## config.mk

```make
export PLATFORM = asap7
export DESIGN_NAME = mem_stage
export DESIGN_NICKNAME = d
export VERILOG_FILES = /design/src/rtl/mem_pkg.sv /design/src/rtl/mem_wb_reg.sv /design/src/rtl/mem_stage.sv
export SDC_FILE = /design/constraint.sdc
export NUM_CORES = 1
export LEC_CHECK = 0
export BUFFER_PORTS_ARGS = -buffer_cell BUFx2_ASAP7_75t_R
export CAP_MARGIN = 20
export CORE_ASPECT_RATIO = 1.25
export CORE_MARGIN = 1
export CORE_UTILIZATION = 55
export CORNER = BC
export CTS_CLUSTER_DIAMETER = 40
export CTS_CLUSTER_SIZE = 14
export DETAILED_ROUTE_END_ITERATION = 8
export PLACE_DENSITY_LB_ADDON = 0.3
export RECOVER_POWER = 50
export SLEW_MARGIN = 20
export SYNTH_ARGS = -nofsm -noshare
export SYNTH_HDL_FRONTEND = slang
export SYNTH_SLANG_ARGS = --single-unit
```

## constraint.sdc

```tcl
# times in ps, capacitances in fF
create_clock -name clk -period 290 [get_ports clk]
set_input_delay 29 -clock clk [delete_from_list [all_inputs] [get_ports clk]]
set_output_delay 29 -clock clk [all_outputs]
set_load 10 [all_outputs]
```

## src/rtl/mem_pkg.sv

```systemverilog
// Shared types for the MEM pipeline stage.
// Latency: n/a (types and constants only).
// Backpressure: n/a.
package mem_pkg;

    // Bit positions inside the packed m_MEM / wb_MEM control vectors.
    localparam int M_BRANCH      = 2;
    localparam int M_MEM_READ    = 1;
    localparam int M_MEM_WRITE   = 0;
    localparam int WB_REG_WRITE  = 1;
    localparam int WB_MEM_TO_REG = 0;

    typedef struct packed {
        logic branch;
        logic mem_read;
        logic mem_write;
    } m_t;

    typedef struct packed {
        logic reg_write;
        logic mem_to_reg;
    } wb_t;

    typedef enum logic {
        IDLE   = 1'b0,
        ACCESS = 1'b1
    } state_t;

    function automatic logic is_mem_op(input m_t m);
        return m.mem_read | m.mem_write;
    endfunction

endpackage

```

## src/rtl/mem_wb_reg.sv

```systemverilog
// MEM/WB pipeline register: holds the bundle handed to the write-back stage.
// Latency: 1 cycle from ld to q_*.
// Backpressure: none; holds its contents while ld == 0, clr wins over ld.
//
// Ports: clk; clr (synchronous clear, all fields to 0); ld (load enable);
//        d_* next bundle (valid, load data, ALU result, dest reg, WB bits);
//        q_* registered bundle.
module mem_wb_reg
    import mem_pkg::*;
#(
    parameter int DATA_W = 32
) (
    input  logic              clk,
    input  logic              clr,
    input  logic              ld,
    input  logic              d_valid,
    input  logic [DATA_W-1:0] d_read_data,
    input  logic [DATA_W-1:0] d_alu_res,
    input  logic [4:0]        d_wr_reg,
    input  wb_t               d_wb,
    output logic              q_valid,
    output logic [DATA_W-1:0] q_read_data,
    output logic [DATA_W-1:0] q_alu_res,
    output logic [4:0]        q_wr_reg,
    output wb_t               q_wb
);

    always_ff @(posedge clk) begin
        if (clr) begin
            q_valid     <= 1'b0;
            q_read_data <= '0;
            q_alu_res   <= '0;
            q_wr_reg    <= '0;
            q_wb        <= '0;
        end else if (ld) begin
            q_valid     <= d_valid;
            q_read_data <= d_read_data;
            q_alu_res   <= d_alu_res;
            q_wr_reg    <= d_wr_reg;
            q_wb        <= d_wb;
        end
    end

endmodule

```

## src/rtl/mem_stage.sv

```systemverilog
// MEM stage: EX/MEM register, data-memory req/ack access FSM, MEM/WB register.
// Latency: 1 cycle for non-memory bundles; 2 cycles + ack wait cycles for loads/stores.
// Backpressure: stall held high while an access waits for dmem_ack.
//
// Ports: clk, reset (sync, active-high); EX bundle in (ex_valid, res, zero,
//        data_2, write_register, m_MEM, wb_MEM) plus flush; stall and pc_src
//        back to the front end; dmem_* req/ack memory port; MEM/WB bundle out
//        (wb_valid, read_data_WB, alu_res_WB, write_register_WB, wb_WB).
// Optional: MEM_ALIGN_CHECK_EN adds the sticky misalign output and suppresses
//        accesses whose address is not word aligned.
module mem_stage
    import mem_pkg::*;
#(
    parameter int ADDR_W = 32,
    parameter int DATA_W = 32
) (
    input  logic              clk,
    input  logic              reset,
    input  logic              ex_valid,
    input  logic [DATA_W-1:0] res,
    input  logic              zero,
    input  logic [DATA_W-1:0] data_2,
    input  logic [4:0]        write_register,
    input  logic [2:0]        m_MEM,
    input  logic [1:0]        wb_MEM,
    input  logic              flush,
    output logic              stall,
    output logic              pc_src,
    output logic              dmem_req,
    output logic              dmem_we,
    output logic [ADDR_W-1:0] dmem_addr,
    output logic [DATA_W-1:0] dmem_wdata,
    input  logic              dmem_ack,
    input  logic [DATA_W-1:0] dmem_rdata,
    output logic              wb_valid,
    output logic [DATA_W-1:0] read_data_WB,
    output logic [DATA_W-1:0] alu_res_WB,
    output logic [4:0]        write_register_WB,
    output logic [1:0]        wb_WB
`ifdef MEM_ALIGN_CHECK_EN
    ,
    output logic              misalign
`endif
);

    // EX/MEM register
    logic              exm_valid;
    logic [DATA_W-1:0] exm_res;
    logic              exm_zero;
    logic [DATA_W-1:0] exm_data;
    logic [4:0]        exm_wr_reg;
    m_t                exm_m;
    wb_t               exm_wb;

    state_t state, state_nxt;

    logic mem_op;
    logic misaligned;
    logic launch;
    logic in_access;
    logic complete;
    logic exm_ld;

    // MEM/WB next-bundle signals
    logic              mw_ld;
    logic              mw_clr;
    logic [DATA_W-1:0] mw_read_data;
    wb_t               mw_wb;
    wb_t               wb_q;

    assign mem_op = is_mem_op(exm_m);

`ifdef MEM_ALIGN_CHECK_EN
    assign misaligned = (exm_res[1:0] != 2'b00);
`else
    assign misaligned = 1'b0;
`endif

    assign in_access = (state == ACCESS);
    assign complete  = in_access & dmem_ack;
    assign launch    = (state == IDLE) & exm_valid & mem_op & ~misaligned;
    assign stall     = in_access & ~dmem_ack;

    // The launching bundle must stay in EX/MEM for the whole access, so the
    // register also holds on the IDLE->ACCESS edge; it reopens on the ack edge.
    assign exm_ld = ~stall & ~launch;

    always_ff @(posedge clk) begin
        if (reset) begin
            exm_valid  <= 1'b0;
            exm_res    <= '0;
            exm_zero   <= 1'b0;
            exm_data   <= '0;
            exm_wr_reg <= '0;
            exm_m      <= '0;
            exm_wb     <= '0;
        end else begin
            if (exm_ld) begin
                exm_valid  <= ex_valid;
                exm_res    <= res;
                exm_zero   <= zero;
                exm_data   <= data_2;
                exm_wr_reg <= write_register;
                exm_m      <= '{branch:    m_MEM[M_BRANCH],
                                mem_read:  m_MEM[M_MEM_READ],
                                mem_write: m_MEM[M_MEM_WRITE]};
                exm_wb     <= '{reg_write:  wb_MEM[WB_REG_WRITE],
                                mem_to_reg: wb_MEM[WB_MEM_TO_REG]};
            end
            // A killed bundle keeps its fields so an in-flight access can
            // still drive the memory port to completion.
            if (flush) begin
                exm_valid <= 1'b0;
            end
        end
    end

    always_ff @(posedge clk) begin
        if (reset) begin
            state <= IDLE;
        end else begin
            state <= state_nxt;
        end
    end

    always_comb begin
        state_nxt = state;
        case (state)
            IDLE:    if (launch)   state_nxt = ACCESS;
            ACCESS:  if (dmem_ack) state_nxt = IDLE;
            default: state_nxt = IDLE;
        endcase
    end

    // Memory port: only meaningful in ACCESS, forced quiet otherwise.
    assign dmem_req   = in_access;
    assign dmem_we    = in_access & exm_m.mem_write;
    assign dmem_addr  = in_access ? exm_res[ADDR_W-1:0] : '0;
    assign dmem_wdata = in_access ? exm_data : '0;

    assign pc_src = exm_valid & exm_m.branch & exm_zero & ~in_access;

    // MEM/WB: written on access completion, or in IDLE for anything that does
    // not launch an access. An empty EX/MEM slot becomes a cleared bubble.
    assign mw_ld  = complete | ((state == IDLE) & ~launch);
    assign mw_clr = reset | ((state == IDLE) & ~exm_valid);

    // Read+write together behaves as a store, so nothing is loaded back.
    assign mw_read_data = (complete & exm_m.mem_read & ~exm_m.mem_write) ? dmem_rdata : '0;

    always_comb begin
        mw_wb = exm_wb;
        if (~exm_valid) begin
            mw_wb = '0;
        end else if (mem_op & ((exm_m.mem_read & exm_m.mem_write) | misaligned)) begin
            mw_wb = '0;
        end
    end

    mem_wb_reg #(
        .DATA_W (DATA_W)
    ) u_mem_wb_reg (
        .clk         (clk),
        .clr         (mw_clr),
        .ld          (mw_ld),
        .d_valid     (exm_valid),
        .d_read_data (mw_read_data),
        .d_alu_res   (exm_res),
        .d_wr_reg    (exm_wr_reg),
        .d_wb        (mw_wb),
        .q_valid     (wb_valid),
        .q_read_data (read_data_WB),
        .q_alu_res   (alu_res_WB),
        .q_wr_reg    (write_register_WB),
        .q_wb        (wb_q)
    );

    assign wb_WB = wb_q;

`ifdef MEM_ALIGN_CHECK_EN
    always_ff @(posedge clk) begin
        if (reset) begin
            misalign <= 1'b0;
        end else if ((state == IDLE) & exm_valid & mem_op & misaligned) begin
            misalign <= 1'b1;
        end
    end
`endif

endmodule

```

## asap7_excerpts/config.mk

```make
# Some lines of asap7/config.mk
# The design's config.mk overrides what is set with ?=.
export DONT_USE_CELLS          = *x1p*_ASAP7* *xp*_ASAP7*
export DONT_USE_CELLS          += SDF* ICG*
export IO_PLACER_H             ?= M4
export IO_PLACER_V             ?= M5
export MIN_ROUTING_LAYER       ?= M2
export MIN_CLK_ROUTING_LAYER   ?= M4
export MAX_ROUTING_LAYER       ?= M7
```

## asap7_excerpts/tech.lef

```lef
# Some lines of asap7/lef/asap7_tech_1x_201209.lef
LAYER M1
  TYPE ROUTING ;
  DIRECTION VERTICAL ;
  PITCH 0.036 ;
  WIDTH 0.018 ;
END M1
LAYER M2
  TYPE ROUTING ;
  DIRECTION HORIZONTAL ;
  WIDTH 0.018 ;
  PITCH 0.045 0.036 ;
END M2
LAYER M3
  TYPE ROUTING ;
  DIRECTION VERTICAL ;
  PITCH 0.036 ;
  WIDTH 0.018 ;
END M3
LAYER M4
  TYPE ROUTING ;
  DIRECTION HORIZONTAL ;
  PITCH 0.048 ;
  WIDTH 0.024 ;
END M4
LAYER M5
  TYPE ROUTING ;
  DIRECTION VERTICAL ;
  PITCH 0.048 ;
  WIDTH 0.024 ;
END M5
LAYER M6
  TYPE ROUTING ;
  DIRECTION HORIZONTAL ;
  PITCH 0.064 ;
  WIDTH 0.032 ;
END M6
LAYER M7
  TYPE ROUTING ;
  DIRECTION VERTICAL ;
  PITCH 0.064 ;
  WIDTH 0.032 ;
  TYPE ROUTING ;
  DIRECTION VERTICAL ;
END M7
# Some lines of asap7/lef/asap7sc7p5t_28_R_1x_220121a.lef
SITE asap7sc7p5t
  CLASS CORE ;
  SIZE 0.054 BY 0.270 ;
END asap7sc7p5t
```

## asap7_excerpts/setRC.tcl

```tcl
# Some lines of asap7/setRC.tcl
# kohm/um and fF/um, for estimates until the routed wires are extracted.
set_layer_rc -layer M2 -resistance 4.62311E-02 -capacitance 1.84542E-01
set_layer_rc -layer M3 -resistance 3.63251E-02 -capacitance 1.53955E-01
set_layer_rc -layer M4 -resistance 2.03083E-02 -capacitance 1.89434E-01
set_layer_rc -layer M5 -resistance 1.93005E-02 -capacitance 1.71593E-01
set_layer_rc -layer M6 -resistance 1.18619E-02 -capacitance 1.76146E-01
set_layer_rc -layer M7 -resistance 1.25311E-02 -capacitance 1.47030E-01
set_wire_rc -signal -resistance 3.23151E-02 -capacitance 1.73323E-01
set_wire_rc -clock -resistance 5.13971E-02 -capacitance 1.44549E-01
```

## asap7_excerpts/cells.lib

```liberty
/* An excerpt, not the whole library; the values are those that the flow read. It holds, for a
   selection of cell families, the type with the most instances after synthesis (run 1). Some cells
   of the worst setup path after layout (run 1) are included. Some of that path's arcs have their
   delay table, in full. Units and nominal conditions, the same in each file, are given once.
   Everything else is left out. */
/* asap7/lib/NLDM/asap7sc7p5t_INVBUF_RVT_FF_nldm_220122.lib.gz */
library (asap7sc7p5t_INVBUF_RVT_FF_nldm_211120) {
  delay_model : table_lookup;
  capacitive_load_unit (1,ff);
  leakage_power_unit : "1pW";
  time_unit : "1ps";
  voltage_unit : "1V";
  nom_temperature : 0;
  nom_voltage : 0.77;
  operating_conditions (PVT_0P77V_0C) {
    process : 1;
    temperature : 0;
    voltage : 0.77;
  }
  lu_table_template (delay_template_7x7_x1) {
    variable_1 : input_net_transition;
    variable_2 : total_output_net_capacitance;
  }
  cell (BUFx2_ASAP7_75t_R) {
    area : 0.0729;
    pin (Y) {
      direction : output;
      function : "A";
      max_capacitance : 92.16;
      timing () {
        related_pin : "A";
        timing_sense : positive_unate;
        timing_type : combinational;
        cell_fall (delay_template_7x7_x1) {
          index_1 ("5, 10, 20, 40, 80, 160, 320");
          index_2 ("1.44, 2.88, 5.76, 11.52, 23.04, 46.08, 92.16");
          values ( \
            "13.3951, 15.6055, 19.421, 26.363, 39.8217, 66.6058, 120.096", \
            "15.033, 17.2451, 21.0313, 27.9712, 41.4448, 68.2199, 121.71", \
            "18.1586, 20.3794, 24.1683, 31.066, 44.5322, 71.325, 124.821", \
            "22.9131, 25.2633, 29.1814, 36.1697, 49.6531, 76.4239, 129.922", \
            "29.5341, 32.0679, 36.0939, 43.2757, 56.7233, 83.4518, 136.725", \
            "38.7051, 41.5085, 45.8997, 53.2235, 66.7106, 93.3994, 146.873", \
            "51.8613, 55.0698, 59.9474, 67.7138, 81.4166, 108.192, 161.789" \
          );
        }
      }
    }
    pin (A) {
      direction : input;
      capacitance : 0.577042;
      rise_capacitance : 0.577042;
      fall_capacitance : 0.576706;
    }
  }
  cell (INVx1_ASAP7_75t_R) {
    area : 0.04374;
    leakage_power () {
      value : 32.6162;
    }
    pin (Y) {
      direction : output;
      function : "!A";
      max_capacitance : 46.08;
    }
    pin (A) {
      direction : input;
      capacitance : 0.683716;
      rise_capacitance : 0.683678;
      fall_capacitance : 0.683716;
    }
  }
}
/* asap7/lib/NLDM/asap7sc7p5t_OA_RVT_FF_nldm_211120.lib.gz */
library (asap7sc7p5t_OA_RVT_FF_nldm_211120) {
  cell (OA211x2_ASAP7_75t_R) {
    area : 0.11664;
    leakage_power () {
      value : 109.87;
    }
    pin (Y) {
      direction : output;
      function : "(A1 * B * C) + (A2 * B * C)";
      max_capacitance : 92.16;
    }
    pin (A1) {
      direction : input;
      capacitance : 0.541166;
      rise_capacitance : 0.536639;
      fall_capacitance : 0.541166;
    }
    pin (A2) {
      direction : input;
      capacitance : 0.570419;
      rise_capacitance : 0.570067;
      fall_capacitance : 0.570419;
    }
    pin (B) {
      direction : input;
      capacitance : 0.437017;
      rise_capacitance : 0.437017;
      fall_capacitance : 0.430291;
    }
    pin (C) {
      direction : input;
      capacitance : 0.447261;
      rise_capacitance : 0.447261;
      fall_capacitance : 0.439142;
    }
  }
}
/* asap7/lib/NLDM/asap7sc7p5t_SIMPLE_RVT_FF_nldm_211120.lib.gz */
library (asap7sc7p5t_SIMPLE_RVT_FF_nldm_250407) {
  lu_table_template (delay_template_7x7) {
    variable_1 : input_net_transition;
    variable_2 : total_output_net_capacitance;
  }
  cell (NAND2x1_ASAP7_75t_R) {
    area : 0.08748;
    cell_leakage_power : 73.0228;
    leakage_power () {
      value : 73.0228;
    }
    pin (Y) {
      direction : output;
      function : "(!A) + (!B)";
      max_capacitance : 46.08;
    }
    pin (A) {
      direction : input;
      capacitance : 1.07898;
      rise_capacitance : 1.07898;
      fall_capacitance : 1.04531;
    }
    pin (B) {
      direction : input;
      capacitance : 1.08055;
      rise_capacitance : 1.07894;
      fall_capacitance : 1.08055;
    }
  }
  cell (NOR2x1_ASAP7_75t_R) {
    area : 0.08748;
    pin (Y) {
      direction : output;
      function : "(!A * !B)";
      max_capacitance : 46.08;
      timing () {
        related_pin : "A";
        timing_sense : negative_unate;
        timing_type : combinational;
        cell_fall (delay_template_7x7) {
          index_1 ("5, 10, 20, 40, 80, 160, 320");
          index_2 ("0.72, 1.44, 2.88, 5.76, 11.52, 23.04, 46.08");
          values ( \
            "6.96654, 8.75091, 12.1944, 18.948, 32.341, 59.0431, 112.399", \
            "8.47459, 10.2766, 13.7406, 20.5226, 33.9263, 60.629, 113.963", \
            "10.7685, 13.0528, 16.8839, 23.7075, 37.1277, 63.8568, 117.242", \
            "13.8616, 16.8677, 21.8466, 29.9675, 43.6113, 70.3589, 123.718", \
            "18.0619, 21.9238, 28.4973, 39.1519, 55.9191, 83.3349, 136.721", \
            "23.8376, 28.8276, 37.3514, 51.4132, 73.4674, 107.691, 162.808", \
            "31.9482, 38.4618, 49.5851, 67.7862, 96.8577, 141.957, 211.3" \
          );
        }
      }
    }
    pin (A) {
      direction : input;
      capacitance : 1.08944;
      rise_capacitance : 1.05275;
      fall_capacitance : 1.08944;
    }
    pin (B) {
      direction : input;
      capacitance : 1.10419;
      rise_capacitance : 1.10419;
      fall_capacitance : 1.10223;
    }
  }
}
/* asap7/lib/NLDM/asap7sc7p5t_SEQ_RVT_FF_nldm_220123.lib */
library (asap7sc7p5t_SEQ_RVT_FF_nldm_220123) {
  cell (DFFHQNx1_ASAP7_75t_R) {
    area : 0.2916;
    leakage_power () {
      value : 150.698;
    }
    pin (QN) {
      direction : output;
      function : "IQN";
      max_capacitance : 46.08;
    }
    pin (CLK) {
      direction : input;
      capacitance : 0.52201;
      rise_capacitance : 0.517449;
      fall_capacitance : 0.52201;
    }
    pin (D) {
      direction : input;
      capacitance : 0.62135;
      rise_capacitance : 0.62135;
      fall_capacitance : 0.619256;
    }
    ff (IQN,IQNN) {
      clocked_on : "CLK";
      next_state : "!D";
    }
  }
}
```

Use of the excerpt's cells after synthesis (run 1) --
Instances and area:
- DFFHQNx1 | count 149, area of all instances 43.448 um^2
- NAND2x1 | count 113, area of all instances 9.885 um^2
- OA211x2 | count 112, area of all instances 13.064 um^2
- INVx1 | count 78, area of all instances 3.412 um^2
- NOR2x1 | count 67, area of all instances 5.861 um^2
- BUFx2 | count 44, area of all instances 3.208 um^2
- types not in the excerpt (20) | count 63, area of all instances 7.917 um^2
- total | count 626, area of all instances 86.795 um^2

Worst setup path after layout (run 1), arc by arc --
Loads are pin plus wire capacitance. Wire resistance can move a delay away from a plain table lookup.
Launch: kind register -> output, clock arrival at the launching flip-flop 60.8 ps
Arc by arc:
- DFFHQNx1 | timing arc CLK to QN, edge in and out rise to rise, wire delay to the input 0.0 ps, slew at the input 12.1 ps, fanout 5, output load 4.36 fF, cell delay 49.1 ps, arrival at the output 109.9 ps
- BUFx3 | timing arc A to Y, edge in and out rise to rise, wire delay to the input 0.3 ps, slew at the input 35.5 ps, fanout 35, output load 43.14 fF, cell delay 43.5 ps, arrival at the output 153.7 ps
- NOR2x1 | timing arc A to Y, edge in and out rise to fall, wire delay to the input 23.1 ps, slew at the input 120.5 ps, fanout 1, output load 1.24 fF, cell delay 24.1 ps, arrival at the output 200.9 ps
- BUFx2 | timing arc A to Y, edge in and out fall to fall, wire delay to the input 0.2 ps, slew at the input 28.2 ps, fanout 1, output load 10.15 fF, cell delay 31.0 ps, arrival at the output 232.1 ps
End of the path: arrival 233.0 ps, data required time 261.0 ps, slack 28.0 ps

==> metrics.csv, run 1 <==
metric,value,unit
"Max stage delay cell, worst path",DFFHQNx1,
Hold Startpoint,dmem_rdata[4],
Cells after DPL,931,
Final setup violation count,0,
insertion delay to the later sink of the worst-skew pair,61,ps
Yosys top cell area share,50.1,%
total grt overflow,0,
combinational power share,13.1,%
sequential share of the synthesized area,50.1,%
Fill cells,591,
crit path buf inv count,2,
# diodes,0,
Tcrit/Tclk final,90.4,%
worst rel slew slack,37.6,%
switching power,0.496,mW
Period minus WS final,262,ps
max_cap viols,0,
PD cells,16000,nW/um^2
"top cells by area, synth","DFFHQNx1, OA211x2, NAND2x1",
vias,7978,
DR vias/cell,6.76,
TritonRoute pass-1 iters,4,
post-route setup TNS,0,ps
routed len/inst,2.01,um
Synth Warn #,1,
crit path from,dmem_req,
Area Overhead vs Synth,45.1,%
core area,154,um^2
die area,212,um^2
vias in the first global route,7488,
CTS root buffer,BUFx4,
Initial DRC Count,155,
Clk pwr share,44.9,%
Critical Path Max Stage Delay,49,ps
I/O Buffers,251,
crit-path cells,BUFx3 -> NOR2x1 -> BUFx2,
VDD IR max,0.0129,V
CTS tree,built,
routability-driven placement congestion ratio,0.569,
Seq pwr share,42.0,%
FP Rows,51,
Cells after Synth,626,
Boundary Pins,252,
Avg Inst Size Synth,0.139,um^2
worst min-delay path endpoint,u_mem_wb_reg.q_read_data[4],
Post-synth ARST share,0,%
Slew @ Worst Pin,200,ps
unrepaired setup endpoints after global routing,false,
Fin. Hold Viols,0,
fin nets,1177,
post-synthesis instance area,86.8,um^2
share of cells above drive strength 1,58.3,%
Switching Share,24.5,%
internal power,1.52,mW
CP Launch Type,register,
CTS buffer count,17,
die height,16.0,um
Worst Path Arrival,233,ps
"top cells by count, synth","DFFHQNx1, NAND2x1, OA211x2, INVx1, NOR2x1",
gr usage total,13.0,%
clk_skew,3.48,ps
crit path max fanout,35,
Worst-path clk slew,13,ps
number of post-CTS setup repair buffers,0,
Post-route DRC,0,
Die Wd,13.2,um
"Distinct cells, synth",26,
Starting Density,56.4,%
Final HPWL DP,1.41,mm
CTS max path bufs,2,
Worst Reg-to-Reg Cells,5,
ANT nets after route,0,
Syn Nets,738,
cell accounting for the most synthesized area,DFFHQNx1,
"Top FF cell, synth",DFFHQNx1,
H-tree levels,4,
Worst Path Required,261,ps
FF-to-FF Start,dmem_req,
Reg2Reg Setup Slack,30,ps
Yosys reg bits,149,
status,completed,
top-count cell post-synth,DFFHQNx1,
first-pass GRT wire length,3.61,mm
largest net degree at the start of global routing,111,
Hold Path Depth,4,
Final Non-Filler Cells,1180,
Min-Delay Path Class,input pin to register,
Crit Path Class,register to output pin,
Clock Sinks,149,
leakage power figure,79.9,nW
"delay-heaviest family, CP",buffers and inverters,
CTS-repair resized insts,0,
reg2reg end,exm_res[27],
Util after Layout,81.8,%
Routed WL,2.37,mm
CP endpoint kind,output pin,
Slew Limit Fails,0,
Fmax achieved,3.82,GHz
# hold bufs at CTS,194,
-- stage by stage --
step / power, mW / worst slack, ps / area [um^2] / hold WS, ps
floorplan: 1.02 / 97.8 / 86.8 / 31.6
global placement: 1.06 / 80.0 / 104 / 42.1
detailed placement: 1.06 / 74.9 / 104 / 42.7
CTS: 2.00 / 34.0 / 125 / -12.7
global route: 2.05 / 22.4 / 126 / 0.159
finish: 2.02 / 28.0 / 126 / 3.20
-- cell type report --
type | instances | area, um^2 | share of cell area [%]
Tap cell | 102 | 2.97 | 2.36
Clock buffer | 24 | 5.58 | 4.44
Sequential cell | 149 | 43.4 | 34.5
Timing Repair Buffer | 475 | 34.8 | 27.6
Clock inverter | 8 | 1.01 | 0.799
Multi-Input combinational cell | 342 | 34.6 | 27.5
Inverter | 80 | 3.51 | 2.79
-- how the worst max path moves through the flow --
| stage | to | depth (start not counted) | slack, ps |
|---|---|---|---|
| global placement | exm_m[1] | 6 | 80 |
| finish | dmem_wdata[27] | 3 | 28 |
| detailed placement | exm_m[1] | 6 | 75 |
| floorplan | exm_res[4] | 7 | 98 |
| CTS | dmem_wdata[27] | 3 | 34 |
| global route | dmem_addr[0] | 3 | 22 |
-- per-layer routing --
| layer | GRT usage, % | vias to the layer above | wire [um] | part of all wire, % |
|---|---|---|---|---|
| M7 | 0 | - | 0 | 0 |
| M6 | 0 | 0 | 0 | 0 |
| M5 | 5.65 | 2 | 139 | 5.9 |
| M4 | 6.87 | 172 | 312 | 13 |
| M3 | 25.5 | 719 | 1160 | 49 |
| M2 | 26.0 | 4108 | 757 | 32 |
| M1 | - | 2977 | - | - |
-- worst min-delay path: cells and delay by family --
kind / cells / cell delay (ps)
buffers and inverters: 3 / 35
AOI/OAI and AO/OA: 1 / 13
-- logic make-up (layout without fill, tap and decap cells) --
logic type             count (synthesis)  after routing  share of synthesized area [%]
AND/OR/NAND/NOR                      191            191                           19.5
AO/OA/AOI/OAI                        151            151                           20.5
buffers and inverters                135            587                           9.99
flip-flops                           149            149                           50.1
-- power groups by stage --
stage                     clock network [mW]  logic (mW)  registers, mW
final                                  0.906       0.265          0.849
after detailed placement                   0       0.191          0.871
after CTS                              0.907       0.249          0.849
after floorplan                            0       0.151          0.867
after global placement                     0       0.188          0.870
after global routing                   0.930       0.272          0.850
-- placed cells by master (no fill, tap or decap), drive strengths merged, types with 32 or more instances in the layout --
| cell | instances |
|---|---|
| NOR2 | 67 |
| NAND2 | 113 |
| DFFHQN | 149 |
| OA211 | 112 |
| BUF | 499 |
| AO32 | 32 |
| INV | 87 |
(Power assumes the default switching activity.)
==> run 2, diff against run 1 <==
CELL_PAD_IN_SITES_DETAIL_PLACEMENT = 1   (was unset)
CELL_PAD_IN_SITES_GLOBAL_PLACEMENT = 1   (was unset)
CORE_UTILIZATION = 42   (was 55)
==> run 2 against run 1 <==
Register-to-register slack worse by 8 ps. Power up 0.59%. Global-route usage down 1.2 points. Utilization down 20 points. Cell count up 1.8%. First-iteration DRC count up 32%. Fmax down 2.2%. Die area up 26%. Clock skew down 0.16 ps. Sequential cell count unchanged. Clock power up 1%.
==> metrics.csv, run 2 (synthesis gave the netlist of run 1 again) <==
metric,value,unit
status,completed,
most frequent cells in the layout,"BUFx2, DFFHQNx1, NAND2x1",
crit path from,dmem_req,
Worst Reg-to-Reg Cells,5,
Final setup violation count,0,
Initial DRC Count,204,
CTS-repair resized insts,0,
vias,7762,
crit path max fanout,58,
Tcrit/Tclk final,92.4,%
Worst-path clk slew,13,ps
leakage power figure,80.3,nW
Critical Path Max Stage Delay,77,ps
DP Worst Slack,70.2,ps
Worst Path Arrival,320,ps
Period minus WS final,268,ps
die height,18.1,um
Starting Density,42.6,%
number of post-CTS setup repair buffers,0,
max_cap viols,0,
H-tree levels,4,
post-route setup TNS,0,ps
gr usage total,11.8,%
die area,268,um^2
Fmax achieved,3.73,GHz
"Design Area, Final",127,um^2
fin nets,1182,
Util after Layout,62.3,%
hold_ws,2.96,ps
Fin. Hold Viols,0,
Boundary Pins,252,
PD cells,16000,nW/um^2
PnR worst setup slack,22.0,ps
worst min-delay path endpoint,u_mem_wb_reg.q_read_data[15],
Cells after DPL,949,
Clock Sinks,149,
# diodes,0,
share of cells above drive strength 1,58.4,%
# hold bufs at CTS,198,
Routed WL,2.70,mm
clk_skew,3.32,ps
routability-driven placement congestion ratio,0.573,
largest net degree at the start of global routing,111,
placed inst area,104,um^2
I/O Buffers,251,
CTS buffer count,17,
"Max stage delay cell, worst path",BUFx2,
Hold Startpoint,dmem_rdata[15],
FP Rows,59,
"commonest non-fill, non-tap cell in the layout",BUFx2,
unrepaired setup endpoints after global routing,false,
Reg2Reg Setup Slack,22,ps
DR vias/cell,6.46,
CTS root buffer,BUFx4,
TritonRoute pass-1 iters,4,
Area Overhead vs Synth,46.3,%
FF-to-FF Start,dmem_req,
CP Launch Type,register,
total grt overflow,0,
Min-Delay Path Class,input pin to register,
worst rel slew slack,36.8,%
CP endpoint kind,register,
Final Non-Filler Cells,1201,
crit path buf inv count,2,
vias in the first global route,7734,
first-pass GRT wire length,4.05,mm
ANT nets after route,0,
Hold Path Depth,4,
"delay-heaviest family, CP",buffers and inverters,
CTS max path bufs,2,
Fill cells,1611,
CTS tree,built,
reg2reg end,exm_res[27],
insertion delay to the later sink of the worst-skew pair,61,ps
Slew Limit Fails,0,
Tot Pwr,2.03,mW
Final HPWL DP,1.56,mm
Crit Path Class,register to register,
Slew @ Worst Pin,202,ps
VDD IR max,0.00612,V
crit-path cells,OR2x4 -> INVx1 -> AO31x2 -> BUFx2 -> OA211x2,
core area,204,um^2
routed len/inst,2.25,um
Die Wd,14.9,um
Post-route DRC,0,
Worst Path Required,342,ps
run 2: changes by cell type in the layout (fill, tap and decap cells not counted), sizes merged:
cell | before | now
BUF | 499 | 505
CKINVDC | 1 | 2
INV | 87 | 85
run 2: worst register-to-register path, stage by stage (launching register included):
cell and delay, ps:
DFFHQNx1 48, OR2x4 30, INVx1 11, AO31x2 26
BUFx2 77, OA211x2 66
run 2: layer usage:
layer	vias to the layer above	track usage (%)	routed length (um)
M5	2	3.69	123
M7	-	0	0
M1	2987	-	-
M2	4084	22.9	928
M4	154	5.67	283
M3	535	25.4	1360
M6	0	0	0
run 2: area by class of cell:
| class | instances | area [um^2] | area share, % |
|---|---|---|---|
| inverters | 80 | 3.51 | 2.77 |
| flip-flops and latches | 149 | 43.4 | 34.2 |
| well taps | 118 | 3.44 | 2.71 |
| clock buffers | 25 | 5.66 | 4.46 |
| multi-input cells | 342 | 34.6 | 27.3 |
| clock inverters | 7 | 1.18 | 0.930 |
| repair buffers | 480 | 35.1 | 27.7 |
run 2: how the worst max path moves through the flow:
stage	slack [ps]	end	depth (start not counted)
detailed placement	70	exm_m[1]	6
global route	15	exm_res[28]	5
floorplan	98	exm_res[4]	7
CTS	35	dmem_wdata[28]	3
global placement	75	exm_m[1]	6
finish	22	exm_res[27]	5
run 2: power by group:
group | internal [mW] | leakage [nW] | switching [mW]
logic | 0.141 | 50.0 | 0.124
registers | 0.813 | 24.1 | 0.0353
clock network | 0.572 | 6.10 | 0.345
total | 1.53 | 80.3 | 0.505
==> run 3, diff against run 2 <==
CORE_UTILIZATION = 43   (was 42)
CTS_BUF_LIST = BUFx8_ASAP7_75t_R   (was unset)
==> run 3 against run 2 <==
Wire length decreased by 10%. Via count decreased by 9.0%. Sequential cell count unchanged. Combinational power decreased by 14%. Die area decreased by 2.0%. Sequential share of layout area increased by 3.1 points. Utilization decreased by 3.4 points. Power decreased by 15%. Fmax decreased by 0.81%. Clock skew decreased by 0.18 ps. Non-clock buffer count decreased by 119. Largest power group is now registers.
==> metrics.csv, run 3 (synthesis gave the netlist of run 1 again) <==
metric,value,unit
M2 GRT Util,20.0,%
vias,7061,
Clk pwr share,37.6,%
Min-Delay Path Class,input pin to register,
Starting Density,43.9,%
"Max stage delay cell, worst path",BUFx4,
Worst Path Required,329,ps
Worst-path clk slew,13,ps
CP endpoint kind,register,
Switching Share,27.4,%
Fmax achieved,3.70,GHz
Final Non-Filler Cells,1080,
vias in the first global route,6978,
switching power,0.473,mW
Worst Path Arrival,309,ps
CTS-repair resized insts,0,
CTS max path bufs,2,
Reg2Reg Setup Slack,20,ps
Die Wd,14.7,um
Critical Path Max Stage Delay,57,ps
Post-route DRC,0,
worst min-delay path endpoint,exm_res[25],
Routed WL,2.42,mm
Clock Sinks,149,
Area Overhead vs Synth,34.3,%
crit path max fanout,99,
largest net degree at the start of global routing,110,
die area,263,um^2
H-tree levels,4,
share of cells above drive strength 1,53.3,%
Hold Path Depth,2,
routability-driven placement congestion ratio,0.564,
"delay-heaviest family, CP",buffers and inverters,
Worst Reg-to-Reg Cells,6,
M4 Use GR,6.75,%
"commonest non-fill, non-tap cell in the layout",BUFx2,
VDD IR max,0.00572,V
Util after Layout,58.9,%
CTS tree,built,
Period minus WS final,270,ps
unrepaired setup endpoints after global routing,false,
Most Crowded Layer GR,M3,
post-route setup TNS,0,ps
Slew Limit Fails,0,
max_cap viols,0,
internal power,1.25,mW
core area,198,um^2
reg2reg end,exm_data[26],
worst rel slew slack,39.0,%
crit-path cells,OR2x4 -> INVx1 -> AO31x2 -> BUFx4 -> NAND2x1 -> OA211x2,
Crit Path Class,register to register,
CTS buffer count,17,
fin nets,1063,
Worst path depth,6,
total grt overflow,0,
# diodes,0,
hold_ws,2.81,ps
PD cells,14800,nW/um^2
combinational power share,13.3,%
crit path buf inv count,2,
Slew @ Worst Pin,195,ps
CTS root buffer,BUFx8,
clk_skew,3.13,ps
number of post-CTS setup repair buffers,0,
Tot Pwr,1.73,mW
I/O Buffers,251,
Final setup violation count,0,
routed len/inst,2.24,um
FP Rows,58,
Cells after DPL,945,
Fin. Hold Viols,0,
Tcrit/Tclk final,93.2,%
Hold Startpoint,res[25],
DR vias/cell,6.54,
Boundary Pins,252,
most frequent cells in the layout,"BUFx2, DFFHQNx1, NAND2x1",
Seq pwr share,49.1,%
ANT nets after route,0,
first-pass GRT wire length,3.57,mm
insertion delay to the later sink of the worst-skew pair,48,ps
Initial DRC Count,232,
FF-to-FF Start,dmem_req,
CP Launch Type,register,
gr usage total,10.7,%
TritonRoute pass-1 iters,4,
# hold bufs at CTS,65,
status,completed,
leakage power figure,72.9,nW
die height,17.9,um
Final HPWL DP,1.59,mm
Global Route M3 Usage,22.4,%
-- run 3: cell count changes in the layout (fill, tap and decap cells not counted), sizes merged --
cell,delta
BUF,-125
INV,+6
-- run 3: routing by layer --
layer / vias up / share of wire (%) / wire length, um
M7: - / 0 / 0
M6: 0 / 0 / 0
M5: 0 / 4.5 / 109
M4: 139 / 13 / 303
M3: 471 / 49 / 1190
M2: 3702 / 34 / 815
M1: 2749 / - / -
-- run 3: worst register-to-register path, stage by stage, from the launching register on --
cell,delay (ps)
DFFHQNx1,50
OR2x4,29
INVx1,9
AO31x2,26
BUFx4,59
NAND2x1,65
OA211x2,25
-- run 3: worst max path at each step --
stage / from / slack (ps) / end
after detailed placement: dmem_req / 77 / exm_res[13]
final: dmem_req / 20 / exm_data[26]
after global placement: dmem_req / 82 / u_mem_wb_reg.q_wb[0]
after floorplan: dmem_req / 98 / exm_res[4]
after CTS: dmem_req / 28 / dmem_addr[0]
after global routing: dmem_req / 14 / exm_data[3]
-- run 3: area by class of cell --
| type | count | area [um^2] |
|---|---|---|
| clock buffer | 19 | 3.32 |
| clock inverter | 13 | 1.62 |
| fill | 1521 | 81.3 |
| inverter | 80 | 3.51 |
| multi-input combinational | 342 | 34.6 |
| sequential | 149 | 43.4 |
| tap | 116 | 3.38 |
| timing repair buffer | 361 | 26.7 |
-- run 3: metrics by stage --
stage          area, um^2  worst slack, ps
6_report              117             19.8
5_1_grt               117             14.1
4_1_cts               114             28.2
3_5_place_dp          104             77.4
3_3_place_gp          104             81.8
2_1_floorplan        86.8             97.8
-- run 3: power by group through the flow --
| stage | sequential, mW | combinational [mW] | clock [mW] |
|---|---|---|---|
| after global routing | 0.849 | 0.238 | 0.677 |
| after detailed placement | 0.872 | 0.195 | 0 |
| after CTS | 0.848 | 0.215 | 0.655 |
| after floorplan | 0.867 | 0.151 | 0 |
| final | 0.847 | 0.229 | 0.649 |
| after global placement | 0.871 | 0.191 | 0 |
